This design was run with a modified .lib file in place of the original IHP SG13G2 PDK's. Gate delays, capacitances and power were changed (see the excerpt below), so these are not the results of the original IHP SG13G2. The PDK's .lef, .gds and wire RC files are unchanged.

--- config.mk ---
export PLATFORM = ihp-sg13g2
export DESIGN_NAME = mode_select
export DESIGN_NICKNAME = d
export VERILOG_FILES = /design/src/rtl/led_anim_pkg.sv /design/src/rtl/btn_debounce.sv /design/src/rtl/mode_select.sv
export SDC_FILE = /design/constraint.sdc
export NUM_CORES = 1
export LEC_CHECK = 0
export BUFFER_PORTS_ARGS = -buffer_cell sg13g2_buf_2
export CORE_UTILIZATION = 25
export CTS_BUF_LIST = sg13g2_buf_8
export DETAILED_ROUTE_END_ITERATION = 6
export LIB_FILES = /design/modified/sg13g2_stdcell_typ_1p20V_25C.lib
export SLEW_MARGIN = 0
export SYNTH_ARGS = -nofsm -noshare
export SYNTH_HDL_FRONTEND = slang
export SYNTH_HIERARCHICAL = 1
export SYNTH_SLANG_ARGS = --single-unit
--- constraint.sdc ---
create_clock -name clk -period 2.72 [get_ports clk]
set_clock_uncertainty 0.1 [all_clocks]
set_input_delay 0 -clock clk [delete_from_list [all_inputs] [get_ports clk]]
set_output_delay 0 -clock clk [all_outputs]
set_load 0.01 [all_outputs]
--- src/rtl/led_anim_pkg.sv ---
//------------------------------------------------------------------------------
// led_anim_pkg
// Shared mode encoding and mode-stepping helpers for the LED animation blocks.
// Revision: 1.0
//------------------------------------------------------------------------------
`default_nettype none

package led_anim_pkg;

    typedef logic [1:0] mode_t;

    localparam mode_t MODE_SHIFT = 2'd0;
    localparam mode_t MODE_FILL  = 2'd1;
    localparam mode_t MODE_PWM   = 2'd2;
    localparam mode_t MODE_IDLE  = 2'd3;

    typedef enum logic [1:0] {
        STEP_NONE = 2'd0,
        STEP_NEXT = 2'd1,
        STEP_PREV = 2'd2
    } step_t;

    function automatic mode_t mode_next(input mode_t m, input mode_t last);
        return (m == last) ? MODE_SHIFT : mode_t'(m + 2'd1);
    endfunction

    function automatic mode_t mode_prev(input mode_t m, input mode_t last);
        return (m == MODE_SHIFT) ? last : mode_t'(m - 2'd1);
    endfunction

endpackage

`default_nettype wire

--- src/rtl/btn_debounce.sv ---
//------------------------------------------------------------------------------
// btn_debounce
// Two-flop synchroniser, stable-count debouncer and rising-edge press detect.
// Revision: 1.0
//------------------------------------------------------------------------------
`default_nettype none

module btn_debounce
    import led_anim_pkg::*;
#(
    parameter int DEB_CYCLES = 20
) (
    input  logic clk,
    input  logic rst,
    input  logic btn_raw,
    output logic btn_db,
    output logic press
);

    localparam int            CW       = $clog2(DEB_CYCLES + 1);
    localparam logic [CW-1:0] CNT_LAST = CW'(DEB_CYCLES - 1);

    logic          s1_q;
    logic          s2_q;
    logic          db_q;
    logic          db_d;
    logic          db_dly_q;
    logic [CW-1:0] cnt_q;
    logic [CW-1:0] cnt_d;

    // Any cycle where the synced level agrees with db restarts the count.
    always_comb begin
        cnt_d = cnt_q;
        db_d  = db_q;
        if (s2_q == db_q) begin
            cnt_d = '0;
        end else if (cnt_q == CNT_LAST) begin
            db_d  = s2_q;
            cnt_d = '0;
        end else begin
            cnt_d = cnt_q + 1'b1;
        end
    end

    always_ff @(posedge clk) begin
        if (rst) begin
            s1_q     <= 1'b0;
            s2_q     <= 1'b0;
            db_q     <= 1'b0;
            db_dly_q <= 1'b0;
            cnt_q    <= '0;
        end else begin
            s1_q     <= btn_raw;
            s2_q     <= s1_q;
            db_q     <= db_d;
            db_dly_q <= db_q;
            cnt_q    <= cnt_d;
        end
    end

    assign btn_db = db_q;
    assign press  = db_q & ~db_dly_q;

endmodule

`default_nettype wire

--- src/rtl/mode_select.sv ---
//------------------------------------------------------------------------------
// mode_select
// Debounced next/prev buttons and optional auto-advance drive a wrapping mode.
// Revision: 1.0
//------------------------------------------------------------------------------
`default_nettype none

module mode_select
    import led_anim_pkg::*;
#(
    parameter int DEB_CYCLES  = 20,
    parameter int NUM_MODES   = 4,
    parameter int AUTO_PERIOD = 1000
) (
    input  logic  clk,
    input  logic  rst,
    input  logic  btn_next,
    input  logic  btn_prev,
    input  logic  auto_en,
    output mode_t mode,
    output logic  mode_changed,
    output logic  btn_next_db,
    output logic  btn_prev_db
);

    localparam mode_t         LAST_MODE = mode_t'(NUM_MODES - 1);
    localparam int            TW        = $clog2(AUTO_PERIOD + 1);
    localparam logic [TW-1:0] TMR_LAST  = TW'(AUTO_PERIOD - 1);

    logic          press_next;
    logic          press_prev;
    logic          auto_tick;
    step_t         step;
    mode_t         mode_q;
    mode_t         mode_d;
    logic          changed_q;
    logic [TW-1:0] tmr_q;
    logic [TW-1:0] tmr_d;

    btn_debounce #(
        .DEB_CYCLES (DEB_CYCLES)
    ) u_deb_next (
        .clk     (clk),
        .rst     (rst),
        .btn_raw (btn_next),
        .btn_db  (btn_next_db),
        .press   (press_next)
    );

    btn_debounce #(
        .DEB_CYCLES (DEB_CYCLES)
    ) u_deb_prev (
        .clk     (clk),
        .rst     (rst),
        .btn_raw (btn_prev),
        .btn_db  (btn_prev_db),
        .press   (press_prev)
    );

    assign auto_tick = auto_en && (tmr_q == TMR_LAST);

    always_comb begin
        step   = STEP_NONE;
        mode_d = mode_q;
        tmr_d  = tmr_q + 1'b1;

        // Simultaneous presses cancel; a press always beats the auto tick.
        if (press_next && press_prev) begin
            step = STEP_NONE;
        end else if (press_next) begin
            step = STEP_NEXT;
        end else if (press_prev) begin
            step = STEP_PREV;
        end else if (auto_tick) begin
            step = STEP_NEXT;
        end

        case (step)
            STEP_NEXT: mode_d = mode_next(mode_q, LAST_MODE);
            STEP_PREV: mode_d = mode_prev(mode_q, LAST_MODE);
            default:   mode_d = mode_q;
        endcase

        if (press_next || press_prev || !auto_en || auto_tick) begin
            tmr_d = '0;
        end
    end

    always_ff @(posedge clk) begin
        if (rst) begin
            mode_q    <= MODE_SHIFT;
            changed_q <= 1'b0;
            tmr_q     <= '0;
        end else begin
            mode_q    <= mode_d;
            changed_q <= (mode_d != mode_q);
            tmr_q     <= tmr_d;
        end
    end

    assign mode         = mode_q;
    assign mode_changed = changed_q;

endmodule

`default_nettype wire
--- ihp-sg13g2_excerpts/config.mk ---
# Some lines of ihp-sg13g2/config.mk
# A value set with ?= is a default, which the design's own settings replace.
export DONT_USE_CELLS += \
sg13g2_lgcp_1 \
sg13g2_sighold \
sg13g2_slgcp_1 \
sg13g2_dfrbp_2
export IO_PLACER_V ?= Metal2
export IO_PLACER_H ?= Metal3
export CORE_MARGIN ?= 17.5
export PLACE_DENSITY ?= 0.65
export MIN_ROUTING_LAYER    ?= Metal2
export MAX_ROUTING_LAYER    ?= Metal5
--- ihp-sg13g2_excerpts/tech.lef ---
# Some lines of ihp-sg13g2/lef/sg13g2_tech.lef
LAYER Metal1
  TYPE ROUTING ;
  DIRECTION HORIZONTAL ;
  PITCH 0.42 ;
  WIDTH 0.16 ;
END Metal1
LAYER Metal2
  TYPE ROUTING ;
  DIRECTION VERTICAL ;
  PITCH 0.48 ;
  WIDTH 0.20 ;
END Metal2
LAYER Metal3
  TYPE ROUTING ;
  DIRECTION HORIZONTAL ;
  PITCH 0.42 ;
  WIDTH 0.20 ;
END Metal3
LAYER Metal4
  TYPE ROUTING ;
  DIRECTION VERTICAL ;
  PITCH 0.48 ;
  WIDTH 0.20 ;
END Metal4
LAYER Metal5
  TYPE ROUTING ;
  DIRECTION HORIZONTAL ;
  PITCH 0.42 ;
  WIDTH 0.20 ;
END Metal5
# Some lines of ihp-sg13g2/lef/sg13g2_stdcell.lef
SITE CoreSite
  CLASS CORE ;
  SIZE 0.48 BY 3.78 ;
END CoreSite
--- ihp-sg13g2_excerpts/setRC.tcl ---
# Some lines of ihp-sg13g2/setRC.tcl
# kohm/um and pF/um, for estimates until the routed wires are extracted.
set_layer_rc -layer Metal2 -resistance 2.53519E-03 -capacitance 1.69121E-04
set_layer_rc -layer Metal3 -resistance 1.54329E-03 -capacitance 1.82832E-04
set_layer_rc -layer Metal4 -resistance 6.31424E-04 -capacitance 1.66454E-04
set_layer_rc -layer Metal5 -resistance 6.84051E-04 -capacitance 8.57431E-05
set_wire_rc -signal -resistance 2.07259E-03 -capacitance 1.73072E-04
set_wire_rc -clock -resistance 2.48603E-03 -capacitance 1.44812E-04
--- ihp-sg13g2_excerpts/modified/cells.lib ---
/* modified .lib (not the original values) */
/* Excerpt of the modified library that the flow read. Cells: for some kinds of gate, the type with
   the most total area after synthesis (run 1). Some cells of the worst setup path after layout (run
   1) are included. Delay tables are given for some arcs of that path, cut to the rows and columns
   near its slews and loads. The other tables are samples, cut to their first index points.
   Everything else is left out. */
/* /design/modified/sg13g2_stdcell_typ_1p20V_25C.lib (modified) */
library (sg13g2_stdcell_typ_1p20V_25C) {
  delay_model : table_lookup;
  capacitive_load_unit (1,pf);
  leakage_power_unit : "1pW";
  time_unit : "1ns";
  voltage_unit : "1V";
  nom_voltage : 1.2;
  power_lut_template (POWER_7x7ds1) {
    variable_1 : input_transition_time;
    variable_2 : total_output_net_capacitance;
  }
  lu_table_template (TIMING_DELAY_7x7ds1) {
    variable_1 : input_net_transition;
    variable_2 : total_output_net_capacitance;
  }
  power_lut_template (passive_POWER_7x1ds1) {
    variable_1 : input_transition_time;
  }
  cell (sg13g2_a21oi_1) {
    area : 9.072;
    cell_leakage_power : 145.386;
    pin (Y) {
      direction : "output";
      function : "!((A1*A2)+B1)";
      timing () {
        related_pin : "A1";
        timing_sense : negative_unate;
        timing_type : combinational;
        cell_rise (TIMING_DELAY_7x7ds1) {
          index_1 ("0.0186, 0.0966");
          index_2 ("0.001, 0.0234");
          values ( \
            "0.0581686, 0.221592", \
            "0.0900833, 0.261841" \
          );
        }
      }
    }
    pin (A1) {
      direction : "input";
      capacitance : 0.00235086;
    }
    pin (A2) {
      direction : "input";
      capacitance : 0.0023786;
    }
    pin (B1) {
      direction : "input";
      capacitance : 0.00224507;
    }
  }
  cell (sg13g2_and2_1) {
    area : 9.072;
    cell_leakage_power : 148.619;
    pin (X) {
      direction : "output";
      function : "(A*B)";
      timing () {
        related_pin : "A";
        timing_sense : positive_unate;
        timing_type : combinational;
        cell_rise (TIMING_DELAY_7x7ds1) {
          index_1 ("0.0186, 0.0966, 0.174");
          index_2 ("0.001, 0.0234, 0.039");
          values ( \
            "0.0735902, 0.149941, 0.198451", \
            "0.109321, 0.186752, 0.235178", \
            "0.132768, 0.211116, 0.259793" \
          );
        }
      }
    }
    pin (A) {
      direction : "input";
      capacitance : 0.00279682;
    }
    pin (B) {
      direction : "input";
      capacitance : 0.00278973;
    }
  }
  cell (sg13g2_buf_2) {
    area : 9.072;
    cell_leakage_power : 303.18;
    pin (X) {
      direction : "output";
      function : "A";
      timing () {
        related_pin : "A";
        timing_sense : positive_unate;
        timing_type : combinational;
        cell_rise (TIMING_DELAY_7x7ds1) {
          index_1 ("0.0186, 0.0966");
          index_2 ("0.001, 0.0468");
          values ( \
            "0.0521435, 0.117368", \
            "0.0869628, 0.153192" \
          );
        }
      }
    }
    pin (A) {
      direction : "input";
      capacitance : 0.00275022;
    }
  }
  cell (sg13g2_dfrbpq_1) {
    area : 48.9888;
    cell_leakage_power : 924.034;
    pin (Q) {
      direction : "output";
      function : "IQ";
      timing () {
        related_pin : "CLK";
        timing_sense : non_unate;
        timing_type : rising_edge;
        cell_rise (TIMING_DELAY_7x7ds1) {
          index_1 ("0.0186, 0.0966");
          index_2 ("0.001, 0.0234");
          values ( \
            "0.165691, 0.234849", \
            "0.205516, 0.275284" \
          );
        }
      }
    }
    pin (CLK) {
      direction : "input";
      capacitance : 0.00290816;
      internal_power () {
        rise_power (passive_POWER_7x1ds1) {
          index_1 ("0.0186, 0.0966");
          values ( \
            "0.00883744, 0.0085284" \
          );
        }
      }
    }
    pin (D) {
      direction : "input";
      capacitance : 0.0014906;
    }
    pin (RESET_B) {
      direction : "input";
      capacitance : 0.00534099;
    }
    ff (IQ,IQN) {
      clear : "RESET_B'";
      clocked_on : "CLK";
      next_state : "D";
    }
  }
  cell (sg13g2_inv_1) {
    area : 5.4432;
    cell_leakage_power : 129.787;
    pin (Y) {
      direction : "output";
      function : "!(A)";
      timing () {
        related_pin : "A";
        timing_sense : negative_unate;
        timing_type : combinational;
        cell_rise (TIMING_DELAY_7x7ds1) {
          index_1 ("0.0186, 0.0966, 0.174");
          index_2 ("0.001, 0.0234");
          values ( \
            "0.0263228, 0.108668", \
            "0.0509868, 0.163045", \
            "0.0633079, 0.206118" \
          );
        }
      }
    }
    pin (A) {
      direction : "input";
      capacitance : 0.00246601;
    }
  }
  cell (sg13g2_mux2_1) {
    area : 18.144;
    cell_leakage_power : 359.655;
    pin (X) {
      direction : "output";
      function : "(!S*A0)+(S*A1)";
      timing () {
        related_pin : "A0";
        timing_sense : positive_unate;
        timing_type : combinational;
        cell_rise (TIMING_DELAY_7x7ds1) {
          index_1 ("0.0186, 0.0966");
          index_2 ("0.001, 0.0234, 0.039");
          values ( \
            "0.0583219, 0.110455, 0.143224", \
            "0.0845385, 0.136917, 0.169757" \
          );
        }
      }
    }
    pin (A0) {
      direction : "input";
      capacitance : 0.00269713;
    }
    pin (A1) {
      direction : "input";
      capacitance : 0.00279807;
    }
    pin (S) {
      direction : "input";
      capacitance : 0.0048988;
    }
  }
  cell (sg13g2_nand2b_1) {
    area : 9.072;
    cell_leakage_power : 140.194;
    pin (Y) {
      direction : "output";
      function : "!(!A_N*B)";
    }
    pin (A_N) {
      direction : "input";
      capacitance : 0.00248882;
    }
    pin (B) {
      direction : "input";
      capacitance : 0.00335816;
    }
  }
  cell (sg13g2_nand3_1) {
    area : 9.072;
    pin (Y) {
      direction : "output";
      function : "!(A*B*C)";
      timing () {
        related_pin : "A";
        timing_sense : negative_unate;
        timing_type : combinational;
        cell_fall (TIMING_DELAY_7x7ds1) {
          index_1 ("0.0186, 0.0966");
          index_2 ("0.001, 0.0234, 0.039");
          values ( \
            "0.06238, 0.255945, 0.388095", \
            "0.0985773, 0.308255, 0.441157" \
          );
        }
      }
    }
    pin (A) {
      direction : "input";
      capacitance : 0.00319654;
    }
    pin (B) {
      direction : "input";
      capacitance : 0.00334053;
    }
    pin (C) {
      direction : "input";
      capacitance : 0.00330688;
    }
  }
  cell (sg13g2_nand3b_1) {
    area : 12.7008;
    pin (Y) {
      direction : "output";
      function : "!(!A_N*B*C)";
      timing () {
        related_pin : "A_N";
        timing_sense : positive_unate;
        timing_type : combinational;
        cell_rise (TIMING_DELAY_7x7ds1) {
          index_1 ("0.0966, 0.174, 0.3294");
          index_2 ("0.001, 0.0234, 0.039");
          values ( \
            "0.125453, 0.218072, 0.279811", \
            "0.155608, 0.248855, 0.310676", \
            "0.198525, 0.294001, 0.35527" \
          );
        }
      }
    }
    pin (A_N) {
      direction : "input";
      capacitance : 0.00246704;
    }
    pin (B) {
      direction : "input";
      capacitance : 0.00330013;
    }
    pin (C) {
      direction : "input";
      capacitance : 0.00331872;
    }
  }
  cell (sg13g2_nand4_1) {
    area : 10.8864;
    pin (Y) {
      direction : "output";
      function : "!(A*B*C*D)";
      timing () {
        related_pin : "D";
        timing_sense : negative_unate;
        timing_type : combinational;
        cell_fall (TIMING_DELAY_7x7ds1) {
          index_1 ("0.0186, 0.0966");
          index_2 ("0.001, 0.0234, 0.039");
          values ( \
            "0.117798, 0.370464, 0.544483", \
            "0.154487, 0.411779, 0.586311" \
          );
        }
      }
    }
    pin (A) {
      direction : "input";
      capacitance : 0.00318684;
    }
    pin (B) {
      direction : "input";
      capacitance : 0.00334148;
    }
    pin (C) {
      direction : "input";
      capacitance : 0.00336227;
    }
    pin (D) {
      direction : "input";
      capacitance : 0.00332927;
    }
  }
  cell (sg13g2_nor2b_1) {
    area : 9.072;
    cell_leakage_power : 231.859;
    pin (Y) {
      direction : "output";
      function : "!(A+!B_N)";
      internal_power () {
        related_pin : "B_N";
        rise_power (POWER_7x7ds1) {
          index_1 ("0.0186, 0.0966, 0.174");
          index_2 ("0.001, 0.0234, 0.039");
          values ( \
            "0.00323072, 0.00335457, 0.00334572", \
            "0.00315695, 0.00331547, 0.00338484", \
            "0.00313226, 0.00327786, 0.00328291" \
          );
        }
      }
    }
    pin (A) {
      direction : "input";
      capacitance : 0.00339124;
    }
    pin (B_N) {
      direction : "input";
      capacitance : 0.00262848;
    }
  }
  cell (sg13g2_nor4_2) {
    area : 21.7728;
    pin (Y) {
      direction : "output";
      function : "!(A+B+C+D)";
      timing () {
        related_pin : "D";
        timing_sense : negative_unate;
        timing_type : combinational;
        cell_rise (TIMING_DELAY_7x7ds1) {
          index_1 ("0.174, 0.3294");
          index_2 ("0.001, 0.0468, 0.078");
          values ( \
            "0.116939, 0.439976, 0.647451", \
            "0.144938, 0.504437, 0.713143" \
          );
        }
      }
    }
    pin (A) {
      direction : "input";
      capacitance : 0.0066803;
    }
    pin (B) {
      direction : "input";
      capacitance : 0.00663191;
    }
    pin (C) {
      direction : "input";
      capacitance : 0.00657959;
    }
    pin (D) {
      direction : "input";
      capacitance : 0.00641941;
    }
  }
  cell (sg13g2_o21ai_1) {
    area : 9.072;
    cell_leakage_power : 155.767;
    pin (Y) {
      direction : "output";
      function : "!((A1+A2)*B1)";
      timing () {
        related_pin : "A1";
        timing_sense : negative_unate;
        timing_type : combinational;
        cell_rise (TIMING_DELAY_7x7ds1) {
          index_1 ("0.0186, 0.0966, 0.174");
          index_2 ("0.001, 0.0234, 0.039");
          values ( \
            "0.0621626, 0.207973, 0.307815", \
            "0.0886739, 0.23811, 0.338215", \
            "0.105912, 0.263901, 0.364373" \
          );
        }
      }
    }
    pin (A1) {
      direction : "input";
      capacitance : 0.00401214;
    }
    pin (A2) {
      direction : "input";
      capacitance : 0.00397531;
    }
    pin (B1) {
      direction : "input";
      capacitance : 0.00381946;
    }
  }
  cell (sg13g2_or4_1) {
    area : 14.5152;
    cell_leakage_power : 152.654;
    pin (X) {
      direction : "output";
      function : "(A+B+C+D)";
      timing () {
        related_pin : "A";
        timing_sense : positive_unate;
        timing_type : combinational;
        cell_rise (TIMING_DELAY_7x7ds1) {
          index_1 ("0.0186, 0.0966, 0.174");
          index_2 ("0.001, 0.0234, 0.039");
          values ( \
            "0.0533645, 0.108381, 0.143287", \
            "0.0873977, 0.142293, 0.177211", \
            "0.110915, 0.166786, 0.201577" \
          );
        }
      }
    }
    pin (A) {
      direction : "input";
      capacitance : 0.0020444;
    }
    pin (B) {
      direction : "input";
      capacitance : 0.00197275;
    }
    pin (C) {
      direction : "input";
      capacitance : 0.00194687;
    }
    pin (D) {
      direction : "input";
      capacitance : 0.00188201;
    }
  }
  cell (sg13g2_tiehi) {
    area : 7.2576;
    cell_leakage_power : 84.7765;
    pin (L_HI) {
      direction : "output";
      function : "1";
    }
  }
  cell (sg13g2_xor2_1) {
    area : 14.5152;
    cell_leakage_power : 229.173;
    pin (X) {
      direction : "output";
      function : "(A^B)";
      timing () {
        related_pin : "A";
        timing_sense : non_unate;
        timing_type : combinational;
        cell_rise (TIMING_DELAY_7x7ds1) {
          index_1 ("0.0186, 0.0966");
          index_2 ("0.001, 0.0234, 0.039");
          values ( \
            "0.0593135, 0.192574, 0.283843", \
            "0.088213, 0.226005, 0.317571" \
          );
        }
      }
      internal_power () {
        related_pin : "B";
        rise_power (POWER_7x7ds1) {
          index_1 ("0.0186, 0.0966");
          index_2 ("0.001, 0.0234, 0.039");
          values ( \
            "0.00638253, 0.00600645, 0.00581203", \
            "0.00575661, 0.00570675, 0.00558112" \
          );
        }
      }
    }
    pin (A) {
      direction : "input";
      capacitance : 0.0052282;
    }
    pin (B) {
      direction : "input";
      capacitance : 0.00467341;
    }
  }
}
Results with the modified .lib:
# ---- Word level (Yosys, flattened, before mapping)
# Cells that the tools add are included.
# W data, S select, Z words.
dict set report word_totals {
  elab_cells 52
  input_bits 5
  output_inout_bits 5
  reg_bits 31
}
dict set report op_classes {
  mux 7
  add_sub_neg 5
  eq_ne 9
  n_bitwise 6
  n_reduce_logical 12
}
# op n
set ops {}
lappend ops {{$add A10 B1 Y10 const B} 1}
lappend ops {{$add A5 B1 Y5 const B} 2}
lappend ops {{$eq A10 B10 Y1 const B} 1}
lappend ops {{$eq A5 B5 Y1 const B} 2}
lappend ops {{$mux W2} 5}
lappend ops {{$reduce_or A3 Y1} 2}
lappend ops {{$eq A2 B2 Y1 const B} 2}
lappend ops {{$not A1 Y1} 4}
lappend ops {{$pmux W2 S2} 1}
lappend ops {{$reduce_and A2 Y1} 2}
lappend ops {{$logic_or A1 B1 Y1} 3}
lappend ops {{$add A2 B1 Y2 const B} 1}
lappend ops {{$and A1 B1 Y1} 2}
lappend ops {{$eq A1 B1 Y1} 2}
lappend ops {{$eq A2 B1 Y1 const B} 1}
lappend ops {{$logic_and A1 B1 Y1} 2}
lappend ops {{$logic_not A2 Y1} 1}
lappend ops {{$ne A2 B2 Y1} 1}
lappend ops {{$reduce_or A2 Y1} 1}
lappend ops {{$sub A2 B1 Y2 const B} 1}
lappend ops {{$logic_not A1 Y1} 1}
lappend ops {{$mux W1} 1}

# ---- Logic depth before layout (Yosys ltp)
# Gate-level depths: netlist (run 1).
dict set report depth {
  ltp_word 9
  mapped_depth 6
  depth_no_buf 5
}

# ---- Modules after synthesis
# The synthesis (run 1) kept the hierarchy.
# mod cells_each instances area_per_inst_um2 seq_area_each_um2
set by_module_without_submodules {}
lappend by_module_without_submodules {btn_debounce 41 2 769.3 440.9}
lappend by_module_without_submodules {mode_select 74 1 1253.8 636.9}

# ---- Least setup slack after synthesis (run 1)
# Ideal clock, no wire load.
dict set report synth_timing {
  path_kind {register to register}
  startpoint {register u_deb_next.db_q (netlist: u_deb_next/btn_db)}
  endpoint {register mode_q[0] (netlist: mode[0])}
  setup_slack_ps 1527
  n_path_buf 0
  synth_period_minus_slack_ps 1193
  arrival_time_ps 951
  stages_incl_launch_ff 6
  setup_time_ps 142
  required_time_ps 2478
  cell_sequence {dfrbpq_1 -> nor2b_1 -> nand2b_1 -> a21oi_1 -> a21oi_1 -> nand3_1}
}
dict set report synth_via {
  elab_chain_cells 5
  elab_cells_between_ends 7
  cone_classes {eq/ne: 2; mux: 3; bitwise: 1; reduce/logical: 1}
}
# item line_no
set synth_lines {}
lappend synth_lines {{start, declared} btn_debounce.sv:25} ;# logic db_q;
lappend synth_lines {{start signal, assigned} btn_debounce.sv:49} ;# db_q <= 1'b0;
lappend synth_lines {{start signal, assigned} btn_debounce.sv:55} ;# db_q <= db_d;
lappend synth_lines {{$and A1 B1 Y1 (*)} btn_debounce.sv:62} ;# assign press = db_q & ~db_dly_q;
lappend synth_lines {{net press_next} mode_select.sv:30} ;# logic press_next;
lappend synth_lines {{$mux W2 / $logic_and A1 B1 Y1 (equally long branches)} {mode_select.sv:70, mode_select.sv:68}}
lappend synth_lines {{$mux W2 (*)} mode_select.sv:68} ;# if (press_next && press_prev) begin
lappend synth_lines {{$eq A2 B2 Y1 / $eq A2 B1 Y1 (equally long branches)} mode_select.sv:78} ;# case (step)
lappend synth_lines {{$pmux W2 S2 (*)} mode_select.sv:78}
lappend synth_lines {{end signal, assigned} mode_select.sv:95} ;# mode_q <= mode_d;
lappend synth_lines {{end, declared} mode_select.sv:34} ;# mode_t mode_q;
# Mark *: on every way through the listed nets, which the timed path passes. The rest lies on a longest branch.
# A chain may end at the register's enable or synchronous reset.

# ---- Final worst setup path (run 1)
dict set report layout_timing {
  startpoint {register tmr_q[6]}
  endpoint {register mode_q[0] (netlist: mode[0])}
}
dict set report layout_via {
  elab_chain_cells 8
  elab_cells_between_ends 9
  cone_classes {eq/ne: 3; mux: 5; reduce/logical: 1}
}
# item line_no
set layout_lines {}
lappend layout_lines {{start, declared} mode_select.sv:37} ;# logic [TW-1:0] tmr_q;
lappend layout_lines {{start signal, assigned} mode_select.sv:97} ;# tmr_q <= tmr_d;
lappend layout_lines {{$eq A10 B10 Y1 (*)} mode_select.sv:60} ;# assign auto_tick = auto_en && (tmr_q == TMR_LAST);
lappend layout_lines {{$logic_and A1 B1 Y1 (*)} mode_select.sv:60}
lappend layout_lines {{$mux W1 (*)} mode_select.sv:74} ;# end else if (auto_tick) begin
lappend layout_lines {{$mux W2 (*)} mode_select.sv:72} ;# end else if (press_prev) begin
lappend layout_lines {{$mux W2 (*)} mode_select.sv:70} ;# end else if (press_next) begin
lappend layout_lines {{$mux W2 (*)} mode_select.sv:68}
lappend layout_lines {{$eq A2 B2 Y1 / $eq A2 B1 Y1 (equally long branches)} mode_select.sv:78}
lappend layout_lines {{$pmux W2 S2 (*)} mode_select.sv:78}
# Mark *: on every way between the ends. The rest lies on a longest branch, timed or not.

# ---- Use of the excerpt's cells after synthesis (run 1)
# lib_cell n area_um2
set synth_cells_by_type {}
lappend synth_cells_by_type {dfrbpq_1 31 1518.7}
lappend synth_cells_by_type {nor2b_1 17 154.2}
lappend synth_cells_by_type {xor2_1 9 130.6}
lappend synth_cells_by_type {nand2b_1 14 127.0}
lappend synth_cells_by_type {mux2_1 4 72.6}
lappend synth_cells_by_type {a21oi_1 5 45.4}
lappend synth_cells_by_type {and2_1 5 45.4}
lappend synth_cells_by_type {nand3_1 5 45.4}
lappend synth_cells_by_type {nand4_1 4 43.5}
lappend synth_cells_by_type {nand3b_1 3 38.1}
lappend synth_cells_by_type {nor4_2 1 21.8}
lappend synth_cells_by_type {tiehi 3 21.8}
lappend synth_cells_by_type {o21ai_1 2 18.1}
lappend synth_cells_by_type {or4_1 1 14.5}
lappend synth_cells_by_type {inv_1 2 10.9}
lappend synth_cells_by_type {buf_2 1 9.1}
lappend synth_cells_by_type {{other types (11)} 49 475.4}
lappend synth_cells_by_type {total 156 2792.4}

# ---- Cell delays on the worst setup path of the routed design (run 1)
# Extracted parasitics: loads include the wires, and delays are computed at the effective capacitance, not at the whole load.
dict set report layout_launch {
  path_kind {register to register}
  launch_clk_at_ns 0.1538
}
# lib_cell pins edge_in_out input_wire_delay_ns input_transition_ns fanout output_load_pF arc_delay_ns t_out_ns
set layout_arcs {}
lappend layout_arcs {dfrbpq_1 CLK->Q rise->rise 0.0000 0.0222 4 0.0197 0.2251 0.3789}
lappend layout_arcs {nand4_1 D->Y rise->fall 0.0000 0.0924 2 0.0119 0.2771 0.6561}
lappend layout_arcs {nor4_2 D->Y fall->rise 0.0001 0.2357 5 0.0228 0.2886 0.9448}
lappend layout_arcs {nand3b_1 A_N->Y rise->rise 0.0005 0.2903 1 0.0045 0.2026 1.1478}
lappend layout_arcs {nand3_1 A->Y rise->fall 0.0000 0.0685 1 0.0025 0.0996 1.2474}
dict set report layout_path_end {
  arrival_time_ns 1.2474
  required_time_ns 2.6357
  setup_slack_ns 1.3883
}

Results with the modified .lib:
==> results of run 1 <==
stage by stage:
stage                     utilization  instance area, µm²
after floorplan                     -                3000
after global placement          0.287                3080
after detailed placement        0.287                3080
after CTS                       0.312                3350
after global routing            0.312                3350
final                           0.312                3350
how the worst max path moves through the flow:
stage / from / endpoint / slack (ns) / depth (start not counted)
after global placement: u_deb_next/btn_db / mode[0] / 1.42 / 5
final: tmr_q[6] / mode[0] / 1.39 / 4
after CTS: u_deb_next/btn_db / mode[0] / 1.39 / 5
after detailed placement: u_deb_next/btn_db / mode[0] / 1.38 / 5
after global routing: tmr_q[6] / mode[0] / 1.26 / 4
after floorplan: u_deb_next/btn_db / mode[0] / 1.53 / 5
area by class of cell:
class / instances / area, µm² / area share
multi-input cells: 118 / 1220 / 0.366
inverters: 2 / 10.9 / 0.00325
repair buffers: 15 / 152 / 0.0455
clock buffers: 9 / 212 / 0.0634
clock inverters: 1 / 5.44 / 0.00163
tie cells: 31 / 225 / 0.0672
flip-flops and latches: 31 / 1520 / 0.453
synthesized netlist by cell type:
library cell   n  area, µm²
a21o_1         2       25.4
nor2_1        19        138
inv_1          2       10.9
nand3b_1       3       38.1
nand4_1        4       43.5
tiehi          3       21.8
or2_2          1       10.9
dfrbpq_1      31       1520
nor3_1         5       45.4
nand2_1        7       50.8
nor2b_1       17        154
buf_1          1       7.26
a21oi_1        5       45.4
or4_1          1       14.5
buf_2          1       9.07
nand2b_1      14        127
or2_1          1       9.07
nand2b_2       4       58.1
and2_1         5       45.4
xnor2_1        6       87.1
mux2_1         4       72.6
nand3_1        5       45.4
and4_1         1       14.5
o21ai_1        2       18.1
nor4_2         1       21.8
a221oi_1       2       29.0
xor2_1         9        131
flip-flops by register name (all words and copies together) (netlist names):
name / cells
mode: 2
mode_changed: 1
tmr_q: 10
u_deb_next/btn_db: 1
u_deb_next/cnt_q: 5
u_deb_next/db_dly_q: 1
u_deb_next/s1_q: 1
u_deb_next/s2_q: 1
u_deb_prev/btn_db: 1
u_deb_prev/cnt_q: 5
u_deb_prev/db_dly_q: 1
u_deb_prev/s1_q: 1
u_deb_prev/s2_q: 1
routing by layer:
metal	track usage	vias up	wire [µm]
Metal1	-	611	-
Metal2	0.0635	463	1850
Metal3	0.0462	12	1610
Metal4	0	0	28
Metal5	0	-	0
critical path, delay by kind of cell (launching register included):
kind	cells	cell delay, ns
simple gates	4	0.87
flops	1	0.23
power by group:
part / total [mW] / switching, mW / internal, mW
registers: 0.501 / 0.00264 / 0.499
logic: 0.0217 / 0.0123 / 0.00935
clock network: 0.384 / 0.130 / 0.253
logic make-up after synthesis:
| group | synth area share |
|---|---|
| multiplexers | 0.0260 |
| other | 0.00780 |
| flip-flops | 0.544 |
| buffers and inverters | 0.00975 |
| AO/OA/AOI/OAI | 0.0422 |
| AND/OR/NAND/NOR | 0.292 |
| XOR/XNOR | 0.0780 |
repair_timing:
item / CTS / global route
resized for setup: 0 / 0
hold buffers: 3 / 0
endpoints found under the setup margin: 0 / 0
endpoints found under the hold margin: 2 / 0
==> results.md, run 1 <==
* Status: finished, final reports clean
* Final min period at roughly 1.3 ns
* Setup_tns at 0 ns
* Core Region at ~11000 µm²
* Total CTS buffers at 9
* Worst reg2reg startpoint: tmr_q[6]
* Share of cells above drive strength 1 at 0.116
* Max frequency at 751 MHz
* Gr usage total at 0.0269
* Pins over their slew limit at 0
* Worst-path clk slew at 0.02 ns
* Grt ovf at 0
* # placed instances at 194
* Reg-to-Reg End: mode[0]
* Largest net degree at the start of global routing at 9
* Part of the cycle the worst path needs at 0.490
* Fill cells at 710
* Cell leakage power at just under 700 nW
* Die H at about 140 µm
* Antenna-violating nets left at 0
* # Taps at 0
* Layout area overhead at 19.9%
* Mapped Cells at 156
* Register area share after synthesis at 0.544
* Synth cell types at 27
* Max-cap violations at 0
* Fin worst setup slack at approximately 1.4 ns
* Hold path depth at 4
* CTS Buffer Depth at 2
* Setup slack, reg-to-reg at 1.39 ns
* Critical path data required time at between 2 and 3 ns
* Worst Hold Launch: auto_en
* H-tree Lvls at 3
* Non-Filler Instances at just over 200
* Critical Path AT at around 1.3 ns
* DRC Markers at 0
* Buffers added on ports at 9
* Hold Path End: tmr_q[4]
* Most frequent cells in the layout: 31 x dfrbpq_1, 31 x tiehi, 19 x nor2_1, 17 x nor2b_1, 14 x nand2b_1
* Cell area power density at 271 nW/µm²
* Unrepaired setup endpoints after global routing: false
* Antenna violations before repair at 0
* Worst-skew pair later-pin latency at ~0.16 ns
* Worst stage delay on the critical path at 0.29 ns
* Slew of the pin with the lowest slew margin at around 0.29 ns
* Die area at approximately 20000 µm²
* Maximum vdd drop at about 4 mV
* Total wire length at approximately 3.5 mm
* First-pass GRT wire length at 5.80 mm
* Final setup vio count at 0
* DR pass1 iterations at 4
* Cell Area, Synth at about 2800 µm²
* Crit-path cells: nand4_1, nor4_2, nand3b_1, nand3_1
* WL per Instance at 16.9 µm
* Max-fanout violation count at 0
* Initial core utilization at 0.260
* Slowest stage cell, crit path: nor4_2
* Relative slew slack at 0.884
* IO Count at 10
* Crit path kind: reg -> reg
* Pre-CTS setup slack at 1.38 ns
* Vias at 1086
* Postcts setup bufs at 0
* Worst setup SP type: register
* Total power at 0.907 mW
* Vias in the first global route at 1075
* HPWL after detailed placement at ~2.6 mm
* Sink Count at 31
* Synth warn at 5
* Fin nets at roughly 210
* Gp weighted congestion at 0.459
* Ant. Diodes at 0
* Via/cell ratio at around 5.2
* Reg2reg path depth at 4
* Root buffer cell: buf_8
* FF+latch count, synth at 31
* CP Capture Type: register
* Syn Area/Cell at about 18 µm²
* Drt initial violations at 60
* Final hold slack at 0.0489 ns
* HP Class: in -> reg
* Cell row count at 27
* Fin. Hold Viols at 0
* CTS tree: done
* DIE WIDTH at 141 µm
* Critical path peak fanout at 5
No activity file was read; power rests on OpenSTA's default activity.
==> run 2, diff against run 1 <==
==> constraint.sdc (replaced) <==
create_clock -name clk -period 1.15 [get_ports clk]
set_clock_uncertainty 0.1 [all_clocks]
set_input_delay 0 -clock clk [delete_from_list [all_inputs] [get_ports clk]]
set_output_delay 0 -clock clk [all_outputs]
set_load 0.01 [all_outputs]
Results with the modified .lib:
==> run 2 against run 1 <==
Global-route usage is 0.41 points higher; first-iteration DRC count is 1.7% lower; critical path depth is 3 higher; design area is 6.4% higher; flip-flop and latch count stayed put; setup slack worse by 1.4 ns; critical path type unchanged; combinational power grew to 2.8 times the previous value; sequential power is 140% higher; hold slack worse by 0.047 ns; largest power group unchanged; fmax is 18% higher; die area stayed put.
==> results.md, run 2 (synthesis results as in run 1) <==
* Status: finished, final reports clean
* Vias at 1157 (+6.5%)
* Most frequent cells in the layout: 31 x tiehi, 27 x dfrbpq_1, 19 x buf_1, 16 x nor2b_1
* Most common cell after layout, fill and taps aside: tiehi
* Worst setup SP type: register
* Antenna-violating nets left at 0 (unchanged)
* Worst stage delay on the critical path at 0.20 ns (-0.09 ns)
* Initial core utilization at 0.260 (unchanged)
* Worst reg2reg startpoint: tmr_q[8]
* Total wire length at 4.00 mm (+15%)
* Switching power at 0.363 mW (+150%)
* Root buffer cell: buf_8
* Buffers added on ports at 9 (unchanged)
* # Taps at 0 (unchanged)
* Antenna violations before repair at 0 (unchanged)
* Vias in the first global route at 1151 (+7.1%)
* Max-cap violations at 0 (unchanged)
* Cell area power density at 608 nW/µm² (+120%)
* HPWL after detailed placement at 2.85 mm (+12%)
* CP Capture Type: register
* Setup slack, reg-to-reg at 0.02 ns (-1.37 ns)
* Die area at 19800 µm² (unchanged)
* Final setup vio count at 0 (unchanged)
* Most frequent cell on the critical path: buf_2
* Combinational Power Share at 0.028 (+0.004)
* Internal power at 1.80 mW (+140%)
* CTS Buffer Depth at 2 (unchanged)
* Final min period at 1.13 ns (-0.205 ns)
* Sw frac at 0.167 (+0.00747)
* Total power at 2.17 mW (+140%)
* H-tree Lvls at 3 (unchanged)
* Hold Path End: mode[1]
* First-pass GRT wire length at 6.55 mm (+13%)
* Fin nets at 234 (+9.9%)
* Worst-skew pair later-pin latency at 0.16 ns (about the same)
* Critical Path AT at 1.07 ns (-0.18 ns)
* IO Count at 10 (unchanged)
* Max-fanout violation count at 0 (unchanged)
* Critical path data required time at 1.09 ns (-1.55 ns)
* Relative slew slack at 0.923 (+0.0389)
* DRC Markers at 0 (unchanged)
* Fin area at 3570 µm² (+6.4%)
* Clock share of power at 0.425 (+0.002)
* Critical path peak fanout at 5 (unchanged)
* Grt ovf at 0 (unchanged)
* Worst-path clk slew at 0.02 ns (about the same)
* DIE WIDTH at 141 µm (unchanged)
* Via/cell ratio at 5.07 (-3.3%)
* Unrepaired setup endpoints after global routing: true
* Ant. Diodes at 0 (unchanged)
* Placed inst area at 3200 µm² (+3.6%)
* Worst Hold Launch: rst
* Reg-to-Reg End: mode[1]
* Fill cells at 718 (+1.1%)
* Slowest stage cell, crit path: dfrbpq_2
* DR pass1 iterations at 4 (unchanged)
* Crit-path cells: nand4_1, buf_2, nor4_2, buf_2, buf_1, a21oi_2, mux2_1
* HP Class: in -> reg
* Max frequency at 887 MHz (+18%)
* Core Region at 10700 µm² (unchanged)
* Crit path from: tmr_q[8]
* Die H at 141 µm (unchanged)
* Drt initial violations at 59 (-1.7%)
* WL per Instance at 17.5 µm (+4.1%)
* Largest net degree at the start of global routing at 9 (unchanged)
* Fin. Hold Viols at 0 (unchanged)
* Part of the cycle the worst path needs at 0.980 (+0.491)
* Crit path kind: reg -> reg
* Slew of the pin with the lowest slew margin at 0.193 ns (-0.0974 ns)
* Reg2reg path depth at 7 (+3)
* Max reg flops at 10 (unchanged)
* Pins over their slew limit at 0 (unchanged)
* Biggest regs: tmr_q: 10 flops, u_deb_next/cnt_q: 5 flops, u_deb_prev/cnt_q: 5 flops
* Cell row count at 27 (unchanged)
* Cell leakage power at 676 nW (-2.8%)
* Part of the power in registers at 0.547 (-0.006)
* Total CTS buffers at 9 (unchanged)
* CTS tree: done
* Gp weighted congestion at 0.455 (-1.0%)
* Largest register by flop count: tmr_q
* Hold path depth at 3 (-1)
* Maximum vdd drop at 3.49 mV (-15%)
* Sink Count at 31 (unchanged)
* Gr usage total at 0.0310 (+0.00410)
* Share of cells above drive strength 1 at 0.193 (+0.0770)
* Layout area overhead at 27.7%
==> run 2: cell count changes in the layout (fill, tap and decap cells not counted), sizes merged <==
cell	delta
buf	+22
dlygate4sd3	-1
==> run 2: per-stage QoR <==
step	util	std cells	setup WS (ns)	TNS [ns]	hold WS, ns
6_report	0.332	228	0.0229	0	0.00215
5_1_grt	0.332	228	-0.120	-0.478	0.0133
4_1_cts	0.321	220	-0.00917	-0.00917	0.00338
3_5_place_dp	0.298	208	-0.00796	-0.0138	0.0678
3_3_place_gp	0.298	208	-0.00872	-0.00872	0.0597
2_1_floorplan	-	184	-0.0140	-0.0140	-0.0424
==> run 2: final cells by class <==
type | count | area (µm²) | area share
Clock buffer | 9 | 212 | 0.0595
Sequential cell | 31 | 1530 | 0.428
Timing Repair Buffer | 36 | 321 | 0.0901
Inverter | 2 | 10.9 | 0.00305
Multi-Input combinational cell | 118 | 1260 | 0.355
Tie cell | 31 | 225 | 0.0631
Clock inverter | 1 | 5.44 | 0.00153
==> run 2: power groups by stage <==
stage	Clock [mW]	Sequential [mW]	Combinational, mW
CTS	0.947	1.18	0.0547
finish	0.922	1.19	0.0603
global route	1.01	1.19	0.0676
detailed placement	0	1.19	0.0503
global placement	0	1.19	0.0500
floorplan	0	1.19	0.0305
==> run 2: routing by layer <==
layer / wire length, µm / global-route usage / part of all wire
Metal2: 2270 / 0.0762 / 0.57
Metal3: 1680 / 0.0508 / 0.42
Metal4: 54 / 0 / 0.014
Metal5: 0 / 0 / 0
==> run 2: how the worst max path moves through the flow <==
| stage | end | slack, ns | cells after the start |
|---|---|---|---|
| floorplan | mode[0] | -0.01 | 4 |
| global placement | mode[0] | -0.009 | 6 |
| detailed placement | mode[0] | -0.008 | 6 |
| CTS | mode[0] | -0.009 | 6 |
| global route | mode[0] | -0.12 | 6 |
| finish | mode[1] | 0.02 | 7 |
==> run 2: what timing repair did <==
| item | CTS | global route |
|---|---|---|
| setup endpoints to repair | 2 | 9 |
| setup buffers | 0 | 8 |
| gates resized for setup | 1 | 15 |
| hold endpoints to repair | 2 | 0 |
| pin swaps | 2 | 13 |
| hold buffers | 2 | 0 |
==> run 2: worst max-delay path, delay by kind of cell (launching register included) <==
| family | cells | cell delay (ns) |
|---|---|---|
| buffers and inverters | 3 | 0.30 |
| muxes | 1 | 0.10 |
| and+or+nand+nor | 2 | 0.25 |
| AOI/OAI and AO/OA | 1 | 0.06 |
| DFF | 1 | 0.20 |
==> run 3, diff against run 2 <==
==> constraint.sdc (replaced) <==
create_clock -name clk -period 1.15 [get_ports clk]
set_clock_uncertainty 0.1 [all_clocks]
set_input_delay 0.0575 -clock clk [delete_from_list [all_inputs] [get_ports clk]]
set_output_delay 0.0575 -clock clk [all_outputs]
set_load 0.01 [all_outputs]
Results with the modified .lib:
==> run 3 against run 2 <==
The run now ends with setup timing unresolved; non-clock buffer count fell by 1; design area fell by 1.1%; count of clock-buffer cells in the layout did not move; flip-flop and latch count did not move; routed wire length fell by 1.3%; sequential share of layout area rose by 0.43 points; setup slack got worse by 0.032 ns; power fell by 0.29%; first-iteration DRC count rose by 68%; critical path type unchanged.
==> results.md, run 3 (synthesis results as in run 1) <==
* Share of cells above drive strength 1 at 0.172 (-0.0212)
* Layout area overhead at 26.3%
* Core Region at 10700 µm² (unchanged)
* Critical path data required time at 1.06 ns (-0.03 ns)
* Fin. Hold Viols at 0 (unchanged)
* Root buffer cell: buf_8
* # placed instances at 209 (+0.48%)
* Antenna-violating nets left at 0 (unchanged)
* Fin nets at 233 (-0.43%)
* Crit path from: tmr_q[7]
* Failing checks: setup timing
* Final min period at 1.16 ns (+0.0321 ns)
* Reg2reg path depth at 6 (-1)
* Worst setup SP type: register
* Slew of the pin with the lowest slew margin at 0.229 ns (+0.0356 ns)
* Unrepaired setup endpoints after global routing: true
* Hold path depth at 3 (unchanged)
* Setup_tns at -0.00922 ns (-0.00922 ns)
* Fill cells at 715 (-0.42%)
* Total wire length at 3.95 mm (-1.3%)
* Most frequent cell on the critical path: buf_2
* Critical Path AT at 1.07 ns (about the same)
* Max-cap violations at 0 (unchanged)
* Buffers added on ports at 9 (unchanged)
* Initial core utilization at 0.260 (unchanged)
* DR pass1 iterations at 3 (-1)
* Largest register by flop count: tmr_q
* Via/cell ratio at 4.98 (-1.8%)
* Crit-path cells: nand4_1, buf_2, nor4_2, buf_2, nand3b_1, nand3_1
* Gp weighted congestion at 0.455 (about the same)
* First-pass GRT wire length at 6.71 mm (+2.4%)
* Slowest stage cell, crit path: dfrbpq_2
* HPWL after detailed placement at 2.75 mm (-3.5%)
* Worst-path clk slew at 0.02 ns (about the same)
* H-tree Lvls at 3 (unchanged)
* Die area at 19800 µm² (unchanged)
* DRC Markers at 0 (unchanged)
* Pins over their slew limit at 0 (unchanged)
* Grt ovf at 0 (unchanged)
* Die H at 141 µm (unchanged)
* Max-fanout violation count at 0 (unchanged)
* Worst-skew pair later-pin latency at 0.16 ns (about the same)
* Total CTS buffers at 9 (unchanged)
* Vias in the first global route at 1230 (+6.9%)
* Status: finished, violations left
* Critical path peak fanout at 4 (-1)
* Worst reg2reg startpoint: tmr_q[7]
* Ant. Diodes at 0 (unchanged)
* CTS tree: done
* DIE WIDTH at 141 µm (unchanged)
* Most frequent cells in the layout: 31 x tiehi, 28 x dfrbpq_1, 19 x buf_1, 16 x nor2_1, 15 x nor2b_1
* Antenna violations before repair at 0 (unchanged)
* Max reg flops at 10 (unchanged)
* Final setup vio count at 1 (+1)
* HP Class: in -> reg
* Largest net degree at the start of global routing at 9 (unchanged)
* Reg-to-Reg End: mode[0]
* Gr usage total at 0.0313 (+0.000256)
* Maximum vdd drop at 4.58 mV (+31%)
* Worst stage delay on the critical path at 0.19 ns (about the same)
* CTS Buffer Depth at 2 (unchanged)
* Non-Filler Instances at 227 (-0.44%)
* Most common cell after layout, fill and taps aside: tiehi
* IO Count at 10 (unchanged)
* Multi-input logic area at 1250 µm² (-1.1%)
* Setup slack, reg-to-reg at -0.009 ns (-0.03 ns)
* Max frequency at 863 MHz (-2.8%)
* Biggest regs: tmr_q: 10 flops, u_deb_next/cnt_q: 5 flops, u_deb_prev/cnt_q: 5 flops
* Part of the cycle the worst path needs at 1.01 (+0.0279)
* Sink Count at 31 (unchanged)
* Crit path kind: reg -> reg
* Cell area power density at 613 nW/µm² (+0.84%)
* FF+latch area at 1520 µm² (-0.12%)
* CP Capture Type: register
* Drt initial violations at 99 (+68%)
* Cell row count at 27 (unchanged)
* Relative slew slack at 0.909 (-0.0142)
* WL per Instance at 17.4 µm (-0.89%)
* Worst setup path end: mode[0]
* Vias at 1131 (-2.2%)
* Fin worst setup slack at -0.00922 ns (-0.0321 ns)
* # Taps at 0 (unchanged)
* Total power at 2.16 mW (-0.29%)
* Cell leakage power at 681 nW (+0.78%)
run 3: power breakdown:
part           internal, mW  switching (mW)  total (mW)
clock                 0.598           0.322       0.921
combinational        0.0230          0.0333      0.0563
sequential             1.18         0.00469        1.18
run 3: final cells by class:
cell class                      instances  area share
Clock buffer                            9      0.0602
Clock inverter                          1     0.00154
Inverter                                2     0.00309
Multi-Input combinational cell        118       0.355
Sequential cell                        31       0.432
Tie cell                               31      0.0638
Timing Repair Buffer                   35      0.0844
run 3: critical path: cells and delay by family (launching register included):
kind	cells	cell delay, ns
buf+inv	2	0.24
flops	1	0.19
simple gates	4	0.49
run 3: through the flow:
step	hold slack (ns)	setup WS, ns	util	instance area [µm²]
floorplan	0.0151	-0.0140	-	3000
global placement	0.117	-0.0212	0.298	3200
detailed placement	0.118	-0.0163	0.298	3200
CTS	0.0677	-0.00602	0.323	3470
global route	0.0914	-0.0708	0.329	3530
finish	0.0775	-0.00922	0.329	3530
run 3: routing by layer:
layer,part of all wire,wire (µm),GRT usage,up-vias
Metal1,-,-,-,656
Metal2,0.58,2300,0.0790,473
Metal3,0.42,1640,0.0496,2
Metal4,0.0013,5,0,0
Metal5,0,0,0,-
run 3: how the worst min path moves through the flow:
stage	from	end	slack (ns)
5_1_grt	rst	u_deb_next/s2_q	0.09
3_5_place_dp	btn_prev	u_deb_prev/s1_q	0.12
6_report	rst	u_deb_prev/s2_q	0.08
3_3_place_gp	btn_prev	u_deb_prev/s1_q	0.12
2_1_floorplan	rst	u_deb_next/s1_q	0.02
4_1_cts	rst	u_deb_prev/s1_q	0.07
run 3: repair_timing:
action | 4_1_cts | 5_1_grt
gates resized for setup | 2 | 9
setup buffers | 2 | 4
pin swaps | 2 | 7
gates cloned | 0 | 0
hold endpoints to repair | 2 | 0
hold buffers | 2 | 0
setup endpoints to repair | 2 | 9
